<file path="config.mk">
export PLATFORM = ihp-sg13g2
export DESIGN_NAME = vga_timing_gen
export DESIGN_NICKNAME = d
export VERILOG_FILES = /design/src/rtl/vga_timing_gen.sv
export SDC_FILE = /design/constraint.sdc
export NUM_CORES = 1
export LEC_CHECK = 0
export BUFFER_PORTS_ARGS = -buffer_cell sg13g2_buf_4
export CAP_MARGIN = 25
export CORE_ASPECT_RATIO = 1.75
export CORE_MARGIN = 24
export CORE_UTILIZATION = 25
export CTS_CLUSTER_SIZE = 6
export DETAILED_ROUTE_END_ITERATION = 8
export PLACE_DENSITY_LB_ADDON = 0.05
export SLEW_MARGIN = 25
export SYNTH_ARGS = -nofsm -noshare
export SYNTH_HDL_FRONTEND = slang
export SYNTH_SLANG_ARGS = --single-unit
</file>
<file path="constraint.sdc">
create_clock -name clk -period 1.9 [get_ports clk]
set_input_delay 0.38 -clock clk [delete_from_list [all_inputs] [get_ports clk]]
set_output_delay 0.38 -clock clk [all_outputs]
set_load 0.03 [all_outputs]
</file>
<file path="src/rtl/vga_timing_gen.sv">
// Parametrised VGA/DVI raster timing generator: h/v counters, a request port that
// leads the display by LEAD pixel ticks, and registered, mutually aligned sync/DE/RGB.
module vga_timing_gen #(
    parameter int H_ACTIVE = 640,
    parameter int H_FRONT  = 16,
    parameter int H_PULSE  = 96,
    parameter int H_BACK   = 48,
    parameter int V_ACTIVE = 480,
    parameter int V_FRONT  = 10,
    parameter int V_PULSE  = 2,
    parameter int V_BACK   = 33,
    parameter bit H_POL    = 1'b0,
    parameter bit V_POL    = 1'b0,
    parameter int CW       = 11,
    parameter int RW       = 3,
    parameter int GW       = 3,
    parameter int BW       = 2,
    parameter int LEAD     = 2
) (
    input  logic                clk,
    input  logic                rst,
    input  logic                pix_en,
    input  logic [RW+GW+BW-1:0] color,
    output logic                req,
    output logic [CW-1:0]       req_x,
    output logic [CW-1:0]       req_y,
    output logic                line_start,
    output logic                frame_start,
    output logic [15:0]         frame_count,
    output logic                hsync,
    output logic                vsync,
    output logic                de,
    output logic [RW-1:0]       red,
    output logic [GW-1:0]       green,
    output logic [BW-1:0]       blue
);

    localparam int H_TOTAL = H_ACTIVE + H_FRONT + H_PULSE + H_BACK;
    localparam int V_TOTAL = V_ACTIVE + V_FRONT + V_PULSE + V_BACK;
    localparam int CFW     = RW + GW + BW;

    localparam logic [CW-1:0] H_LAST = CW'(H_TOTAL - 1);
    localparam logic [CW-1:0] V_LAST = CW'(V_TOTAL - 1);

    // One extra bit so window ends equal to the line/frame total cannot wrap.
    localparam logic [CW:0] H_VIS  = (CW+1)'(H_ACTIVE);
    localparam logic [CW:0] V_VIS  = (CW+1)'(V_ACTIVE);
    localparam logic [CW:0] HS_BEG = (CW+1)'(H_ACTIVE + H_FRONT);
    localparam logic [CW:0] HS_END = (CW+1)'(H_ACTIVE + H_FRONT + H_PULSE);
    localparam logic [CW:0] VS_BEG = (CW+1)'(V_ACTIVE + V_FRONT);
    localparam logic [CW:0] VS_END = (CW+1)'(V_ACTIVE + V_FRONT + V_PULSE);

    logic [CW-1:0]  h_q, h_d;
    logic [CW-1:0]  v_q, v_d;
    logic [15:0]    frame_count_q, frame_count_d;
    logic           hsync_q, hsync_d;
    logic           vsync_q, vsync_d;
    logic           de_q, de_d;
    logic [RW-1:0]  red_q, red_d;
    logic [GW-1:0]  green_q, green_d;
    logic [BW-1:0]  blue_q, blue_d;

    logic [CW:0]    h_ext, v_ext;
    logic           vis, hs_act, vs_act;
    logic [2:0]     stage_in;   // {hs_act, vs_act, vis}
    logic [2:0]     tail;       // stage_in delayed by LEAD-1 ticks

    // NOTE: every combinational output gets a default first, so no path leaves it unassigned (no latch).
    always_comb begin
        h_d           = h_q;
        v_d           = v_q;
        frame_count_d = frame_count_q;
        if (pix_en) begin
            if (h_q == H_LAST) begin
                h_d = '0;
                if (v_q == V_LAST) begin
                    v_d           = '0;
                    frame_count_d = frame_count_q + 16'd1;
                end else begin
                    v_d = v_q + 1'b1;
                end
            end else begin
                h_d = h_q + 1'b1;
            end
        end
    end

    assign h_ext    = {1'b0, h_q};
    assign v_ext    = {1'b0, v_q};
    assign vis      = (h_ext < H_VIS) && (v_ext < V_VIS);
    assign hs_act   = (h_ext >= HS_BEG) && (h_ext < HS_END);
    assign vs_act   = (v_ext >= VS_BEG) && (v_ext < VS_END);
    assign stage_in = {hs_act, vs_act, vis};

    assign req         = pix_en && vis;
    assign req_x       = req ? h_q : '0;
    assign req_y       = req ? v_q : '0;
    assign line_start  = pix_en && (h_q == '0) && (v_ext < V_VIS);
    assign frame_start = pix_en && (h_q == '0) && (v_q == '0);

    // The output register is the last of the LEAD stages, so only LEAD-1 sit in front of it.
    if (LEAD == 1) begin : g_no_pipe
        assign tail = stage_in;
    end else begin : g_pipe
        logic [2:0] pipe_q [LEAD-1];
        logic [2:0] pipe_d [LEAD-1];

        always_comb begin
            pipe_d = pipe_q;
            if (pix_en) begin
                pipe_d[0] = stage_in;
                for (int i = 1; i < LEAD - 1; i++) begin
                    pipe_d[i] = pipe_q[i-1];
                end
            end
        end

        // NOTE: this small shift register is reset, unlike a RAM, so no stale sync/DE leaks out after reset.
        always_ff @(posedge clk or posedge rst) begin
            if (rst) begin
                for (int i = 0; i < LEAD - 1; i++) begin
                    pipe_q[i] <= '0;
                end
            end else begin
                pipe_q <= pipe_d;
            end
        end

        assign tail = pipe_q[LEAD-2];
    end

    always_comb begin
        hsync_d = hsync_q;
        vsync_d = vsync_q;
        de_d    = de_q;
        red_d   = red_q;
        green_d = green_q;
        blue_d  = blue_q;
        if (pix_en) begin
            hsync_d = tail[2] ? H_POL : ~H_POL;
            vsync_d = tail[1] ? V_POL : ~V_POL;
            de_d    = tail[0];
            red_d   = tail[0] ? color[CFW-1 -: RW]   : '0;
            green_d = tail[0] ? color[GW+BW-1 -: GW] : '0;
            blue_d  = tail[0] ? color[BW-1:0]        : '0;
        end
    end

    // NOTE: state registers use non-blocking assignments so every flop samples pre-edge values.
    always_ff @(posedge clk or posedge rst) begin
        if (rst) begin
            h_q           <= '0;
            v_q           <= '0;
            frame_count_q <= '0;
            hsync_q       <= ~H_POL;
            vsync_q       <= ~V_POL;
            de_q          <= 1'b0;
            red_q         <= '0;
            green_q       <= '0;
            blue_q        <= '0;
        end else begin
            h_q           <= h_d;
            v_q           <= v_d;
            frame_count_q <= frame_count_d;
            hsync_q       <= hsync_d;
            vsync_q       <= vsync_d;
            de_q          <= de_d;
            red_q         <= red_d;
            green_q       <= green_d;
            blue_q        <= blue_d;
        end
    end

    assign frame_count = frame_count_q;
    assign hsync       = hsync_q;
    assign vsync       = vsync_q;
    assign de          = de_q;
    assign red         = red_q;
    assign green       = green_q;
    assign blue        = blue_q;

endmodule

</file>
* Word-level counts from Yosys, hierarchy flattened
Cells that the tools add are included.
** Cells by class
- $add $sub $neg :: 3
- Magnitude comparators :: 6
- Equality and inequality tests :: 2
- Mux-type cells :: 9
- Reduce and logical (&&, ||, !) cells :: 11
** Operator list (count)
- $mux W11 :: 4
- $add A11 B1 Y11 const B :: 2
- $eq A11 B10 Y1 const B :: 2
- $logic_not A11 Y1 :: 2
- $lt A11 B10 Y1 const B :: 2
- $lt A11 B9 Y1 const B :: 2
- $add A16 B1 Y16 const B :: 1
- $ge A11 B10 Y1 const B :: 1
- $ge A11 B9 Y1 const B :: 1
- $logic_and A1 B1 Y1 :: 7
- $mux W3 :: 2
- $reduce_and A3 Y1 :: 1
- $mux W1 :: 2
- $mux W2 :: 1
- $reduce_and A2 Y1 :: 1
** Word-level totals
- Bits in registers :: 52
- Bits of input ports :: 11
- Output and inout port bits :: 52
- Word-level logic and storage cells :: 41

* Depth between registers and ports, before layout
Gate-level depths: netlist of the first run.
- Depth after elaboration :: 4
- Depth in mapped cells :: 7
- Mapped depth without buffers :: 5

* Worst setup path after synthesis of the first run
No wires, ideal clock.
- Path type :: input -> output
- Start point :: input port pix_en
- End point :: output port req_y[0]
- Arrival :: 1.350 ns
- Data required time :: 1.520 ns
- Path slack :: 0.170 ns
- Stages :: 7
- Buffers on the path :: 2
- Path through :: buf_2 inv_1 nor2_1 nand2_1 nor4_1 buf_1 and2_1
** Between the ends
- Cells in the longest elaborated chain, start to end :: 2
** Ends and longest elaborated chain
- start, declared :: RTL line 22 : input logic pix_en,
- $logic_and A1 B1 Y1 :: RTL line 95 : assign req = pix_en && vis;
- via req :: RTL line 24 : output logic req,
- $mux W11 :: RTL line 97 : assign req_y = req ? v_q : '0;
- end, declared :: RTL line 26 : output logic [CW-1:0] req_y,
The timed path passes the listed nets, and every way through them passes these cells.

* Final worst setup path of the first run
- Start point :: input port pix_en
- End point :: output port req_x[6]
** Between the ends
- Cells in the longest elaborated chain, start to end :: 2
** Ends and longest elaborated chain
- $logic_and A1 B1 Y1 :: RTL line 95
- $mux W11 :: RTL line 96 : assign req_x = req ? h_q : '0;
- end, declared :: RTL line 25 : output logic [CW-1:0] req_x,
No other way between the ends.

==> results of run 1 <==
layout make-up:
cell class / instances / area (µm²)
Inverter: 17 / 92.5
Timing Repair Buffer: 79 / 1010
Clock buffer: 9 / 212
Multi-Input combinational cell: 171 / 1850
Sequential cell: 52 / 2550
Tie cell: 3 / 21.8
Fill cell: 1174 / 11900
Clock inverter: 4 / 21.8
critical path, stage by stage:
cell	delay [ns]
buf_4	0.08
inv_1	0.04
nor2_1	0.11
nand2_1	0.08
nor4_1	0.21
buf_1	0.23
and2_1	0.14
buf_4	0.11
kinds of logic after synthesis:
logic type	Yosys count	share of synthesized area
AOI/OAI and AO/OA	26	0.0587
xor gates and xnor gates	32	0.102
buffers and inverters	27	0.0366
DFF	52	0.558
other	1	0.00159
and+or+nand+nor	113	0.244
sequential cells by signal (all words and copies together) (netlist names):
name           cells
frame_count       16
g_pipe.pipe_q      3
red                3
green              3
v_q               11
vsync              1
hsync              1
de                 1
blue               2
h_q               11
placed cells by master (no fill, tap or decap), types with 2 or more instances in the layout:
cell type	Yosys	final
a21o_1	5	5
a21oi_1	4	4
a22oi_1	8	8
and2_1	23	23
and3_1	7	7
and4_1	4	4
buf_1	9	17
buf_2	1	3
buf_4	0	59
buf_8	0	9
dfrbpq_1	52	52
inv_1	17	21
nand2_1	18	18
nand2b_1	2	2
nand3_1	12	12
nand4_1	8	8
nor2_1	10	10
nor3_1	11	11
nor4_1	5	5
nor4_2	3	3
o21ai_1	9	9
or2_1	2	2
or3_1	3	3
tielo	1	3
xnor2_1	18	18
xor2_1	14	14
worst paths after layout:
kind / startpoint / endpoint / cells past startpoint
max reg2reg: v_q[5] / frame_count[11] / 5
min: frame_count[15] / frame_count[15] / 1
min reg2reg: frame_count[15] / frame_count[15] / 1
max in group asynchronous: rst / blue[1] / 4
min in group asynchronous: rst / v_q[10] / 2
max: pix_en / req_x[6] / 8
metal layers:
| metal | share of wire | GRT usage | up-vias |
|---|---|---|---|
| Metal4 | 0.0084 | 0 | 0 |
| Metal3 | 0.44 | 0.0669 | 10 |
| Metal2 | 0.55 | 0.109 | 900 |
| Metal1 | - | - | 1060 |
| Metal5 | 0 | 0 | - |
power breakdown:
group	total [mW]	internal, mW	switching [mW]
Combinational	0.272	0.127	0.146
Clock	0.634	0.355	0.279
Sequential	1.64	1.58	0.0628
Total	2.55	2.06	0.487
metrics by stage:
| step | utilization | hold slack (ns) | total power [mW] | worst slack, ns | area, µm² |
|---|---|---|---|---|---|
| final | 0.325 | 0.277 | 2.55 | 0.132 | 5750 |
| after global routing | 0.325 | 0.298 | 2.66 | -0.00637 | 5750 |
| after CTS | 0.325 | 0.283 | 2.58 | 0.114 | 5750 |
| after detailed placement | 0.312 | 0.274 | 1.94 | 0.119 | 5510 |
| after global placement | 0.312 | 0.271 | 1.94 | 0.182 | 5510 |
| after floorplan | - | 0.264 | 1.81 | 0.170 | 4580 |
==> impl_metrics.ini, run 1 <==
[global_route]
grt_max_degree = 9
grt_use_total = 0.0429
antenna_found_initial = 0
gr-total-overflow = 0
grt_pass1_vias = 2161
grt_pass1_wl_um = 15500

[floorplanning]
core_mm2 = 0.0177
start_util = 0.258
taps = 0
ioPinCount = 63
die_h_um = 227
std_cell_rows = 46
die_w_um = 150
die-area_mm2 = 0.0341

[final_layout]
layout-drive-gt1-share = 0.227
antenna_cells = 0
fin_cells = 335
area_delta_synth_final_pct = 25.9
final_nets = 344

[worst_setup_path]
required_ns = 1.52
crit_arrival_ns = 1.39
cp_max_fo = 8
path_class = in2out
crit_path_start_kind = input port
crit_path_end_kind = output pin
rrSetupSlack_ns = 0.48

[sta]
min_period_ns = 1.77
fmax_mhz = 566
drv_fanout = 0
setup_viol_count_final = 0
worst_slew_pin_slew_ns = 0.281
skew_ns = 0.00361
slew_viol_final = 0
setup_tns_ns = 0
rsz0062_at_grt = yes
hold_viol = 0
fin_crit_sh = 0.930
max_slew_margin = 0.888

[synthesis]
syn_area_mm2 = 0.00457
ys_ff_latch = 52
ys.flop_type = dfrbpq_1
synth_cells = 251
yosysTopAreaCell = dfrbpq_1
post_synth.cell_area_avg_um2 = 18.2
yosysMostFrequentCell = dfrbpq_1
synthTopCellsByCount = dfrbpq_1, and2_1, nand2_1, xnor2_1, inv_1
ys_warn_count = 1
synth.distinct_cells = 29
synth_area_leaders = dfrbpq_1, xnor2_1, and2_1
synth.yosys.seq_area_share = 0.558
synth_top_area_frac = 0.558

[routing]
routed_wl_um = 10200
vias = 1970
route.metal3.wl_um = 4470
routedWlPerCell_um = 30.3
drtIter0Drc = 89
wl_metal4_um = 85
final_antenna_net_count = 0
drc_errors = 0
wl_metal2_um = 5600
via_per_inst = 5.88
dr.pass1.iters = 4

[place]
gp_congestion = 0.480
dp_hpwl_um = 8080
place_inst = 322
portBuffers = 59

[power]
powerDensity_mw_per_mm2 = 444
vdd.ir_drop.worst_uv = 3620
power.leakage_nw = 777

[clock_network]
clk_path_buf_depth = 2
numCtsBuffers = 9
clkLatencyLatePin_ns = 0.18
clock_sinks = 52
cts_tree = built
cts_hold_buf = 0
root_buffer = buf_8
htree_levels = 3
cts_setup_buffers = 0
clkTransAtPathRegs_ns = 0.03
cts.repair.resized = 0

[min_path]
hold_class = reg2reg

[run_status]
status = finished clean

[job]
cap_violations = 0
(Power assumes the default switching activity.)
==> inputs of run 2 (changes only) <==
--- a/config.mk
+++ b/config.mk
@@ -5,11 +5,12 @@
 export SDC_FILE = /design/constraint.sdc
 export NUM_CORES = 1
 export LEC_CHECK = 0
+export ABC_CLOCK_PERIOD_IN_PS = 1900
 export BUFFER_PORTS_ARGS = -buffer_cell sg13g2_buf_4
 export CAP_MARGIN = 25
 export CORE_ASPECT_RATIO = 1.75
 export CORE_MARGIN = 24
-export CORE_UTILIZATION = 25
+export CORE_UTILIZATION = 35
 export CTS_CLUSTER_SIZE = 6
 export DETAILED_ROUTE_END_ITERATION = 8
 export PLACE_DENSITY_LB_ADDON = 0.05
==> run 2 against run 1 <==
Compared with the run above: fmax grew 2.9%; global-route usage is 0.82 points higher; hold slack better by 0.0042 ns; final area decreased by 0.35%; non-clock buffer count shrank 2; combinational power decreased by 1%; sequential power about the same.
==> impl_metrics.ini, run 2 (synthesis results as in run 1) <==
[run_status]
status = finished clean

[clock_network]
cts_setup_buffers = 0
clkTransAtPathRegs_ns = 0.03
cts_tree = built
root_buffer = buf_8
clock_sinks = 52
numCtsBuffers = 9
htree_levels = 3
clkLatencyLatePin_ns = 0.18
cts_hold_buf = 0
cts.repair.resized = 0
clk_path_buf_depth = 2

[routing]
routedWlPerCell_um = 28.4
route.metal3.wl_um = 3790
via_per_inst = 5.87
drtIter0Drc = 119
dr.pass1.iters = 4
wl_metal2_um = 5590
wl_metal4_um = 91
final_antenna_net_count = 0
routed_wl_um = 9470
drc_errors = 0
vias = 1956

[min_path]
hold_end = frame_count[15]
min-delay-start = frame_count[15]
min_path_cells = 1
hold_class = reg2reg

[job]
cap_violations = 0

[worst_setup_path]
rrSetupSlack_ns = 0.45
rr_endpoint = frame_count[14]
path_class = in2out
ff2ff_path_depth = 5
timing.rr.start = h_q[0]
cp_max_fo = 7
required_ns = 1.52
crit_path_start_kind = input port
crit_arrival_ns = 1.34
crit_path_end_kind = output pin

[sta]
min_period_ns = 1.72
rsz0062_at_grt = no
fin_crit_sh = 0.904
finalHoldWorstSlack_ns = 0.281
setup_viol_count_final = 0
drv_fanout = 0
max_slew_margin = 0.874
worst_slew_pin_slew_ns = 0.315
worst_slack_ns = 0.182
slew_viol_final = 0
skew_ns = 0.00282
fmax_mhz = 582
hold_viol = 0
setup_tns_ns = 0

[floorplanning]
std_cell_rows = 39
die_h_um = 199
start_util = 0.361
core_mm2 = 0.0127
die_w_um = 134
die-area_mm2 = 0.0268
ioPinCount = 63
taps = 0

[place]
portBuffers = 59
dp_hpwl_um = 7650
gp_congestion = 0.527
dp_slack_ns = 0.177

[power]
powerDensity_mw_per_mm2 = 442
p_switching_uw = 472
pwr-share-seq = 0.651
clock_power_share = 0.243
p_int_mw = 2.06
vdd.ir_drop.worst_uv = 3310
power.leakage_nw = 464
swShare = 0.186
comb_power_share = 0.106

[final_layout]
mostFrequentLayoutCells = buf_4, dfrbpq_1, and2_1
layout_commonest_cell = buf_4
antenna_cells = 0
final_nets = 342
area_delta_synth_final_pct = 25.4
largest_reg_flops = 16
layout-drive-gt1-share = 0.219

[global_route]
grt_max_degree = 9
gr-total-overflow = 0
grt_pass1_vias = 2087
grt_pass1_wl_um = 14600
grt_use_total = 0.0511
antenna_found_initial = 0
run 2: power groups by stage:
stage | clock network (mW) | registers, mW | logic, mW
3_5_place_dp | 0 | 1.67 | 0.273
4_1_cts | 0.636 | 1.65 | 0.274
3_3_place_gp | 0 | 1.67 | 0.270
5_1_grt | 0.667 | 1.66 | 0.295
2_1_floorplan | 0 | 1.66 | 0.151
6_report | 0.617 | 1.65 | 0.268
run 2: metal layers:
layer / track usage / vias to the layer above / share of wire
Metal1: - / 1054 / -
Metal2: 0.140 / 874 / 0.59
Metal3: 0.0712 / 28 / 0.40
Metal4: 0.000865 / 0 / 0.0096
Metal5: 0 / - / 0
run 2: worst max path at each step:
stage,start,end,slack [ns],depth (start not counted)
after floorplan,pix_en,req_y[0],0.17,7
after global placement,pix_en,req_x[5],0.25,8
after detailed placement,pix_en,req_x[6],0.18,8
after CTS,pix_en,req_x[6],0.17,8
after global routing,pix_en,req_x[6],0.02,8
final,pix_en,req_x[6],0.18,8
run 2: worst max-delay path: stages:
cell     delay [ns]
buf_4          0.07
inv_1          0.04
nor2_1         0.11
nand2_1        0.08
nor4_1         0.21
buf_1          0.21
and2_1         0.13
buf_4          0.11
run 2: layout make-up:
| class | instances | area, µm² |
|---|---|---|
| tie | 3 | 21.8 |
| fill | 787 | 6940 |
| timing repair buffer | 77 | 987 |
| sequential | 52 | 2550 |
| clock inverter | 4 | 21.8 |
| clock buffer | 9 | 212 |
| multi-input combinational | 171 | 1850 |
| inverter | 17 | 92.5 |
run 2: stage by stage:
step                      cell area [µm²]  instances  utilization  total power [mW]
final                                5730        333        0.452              2.53
after global routing                 5730        333        0.452              2.62
after CTS                            5730        333        0.452              2.56
after detailed placement             5490        320        0.434              1.94
after global placement               5490        320        0.434              1.93
after floorplan                      4580        253            -              1.81
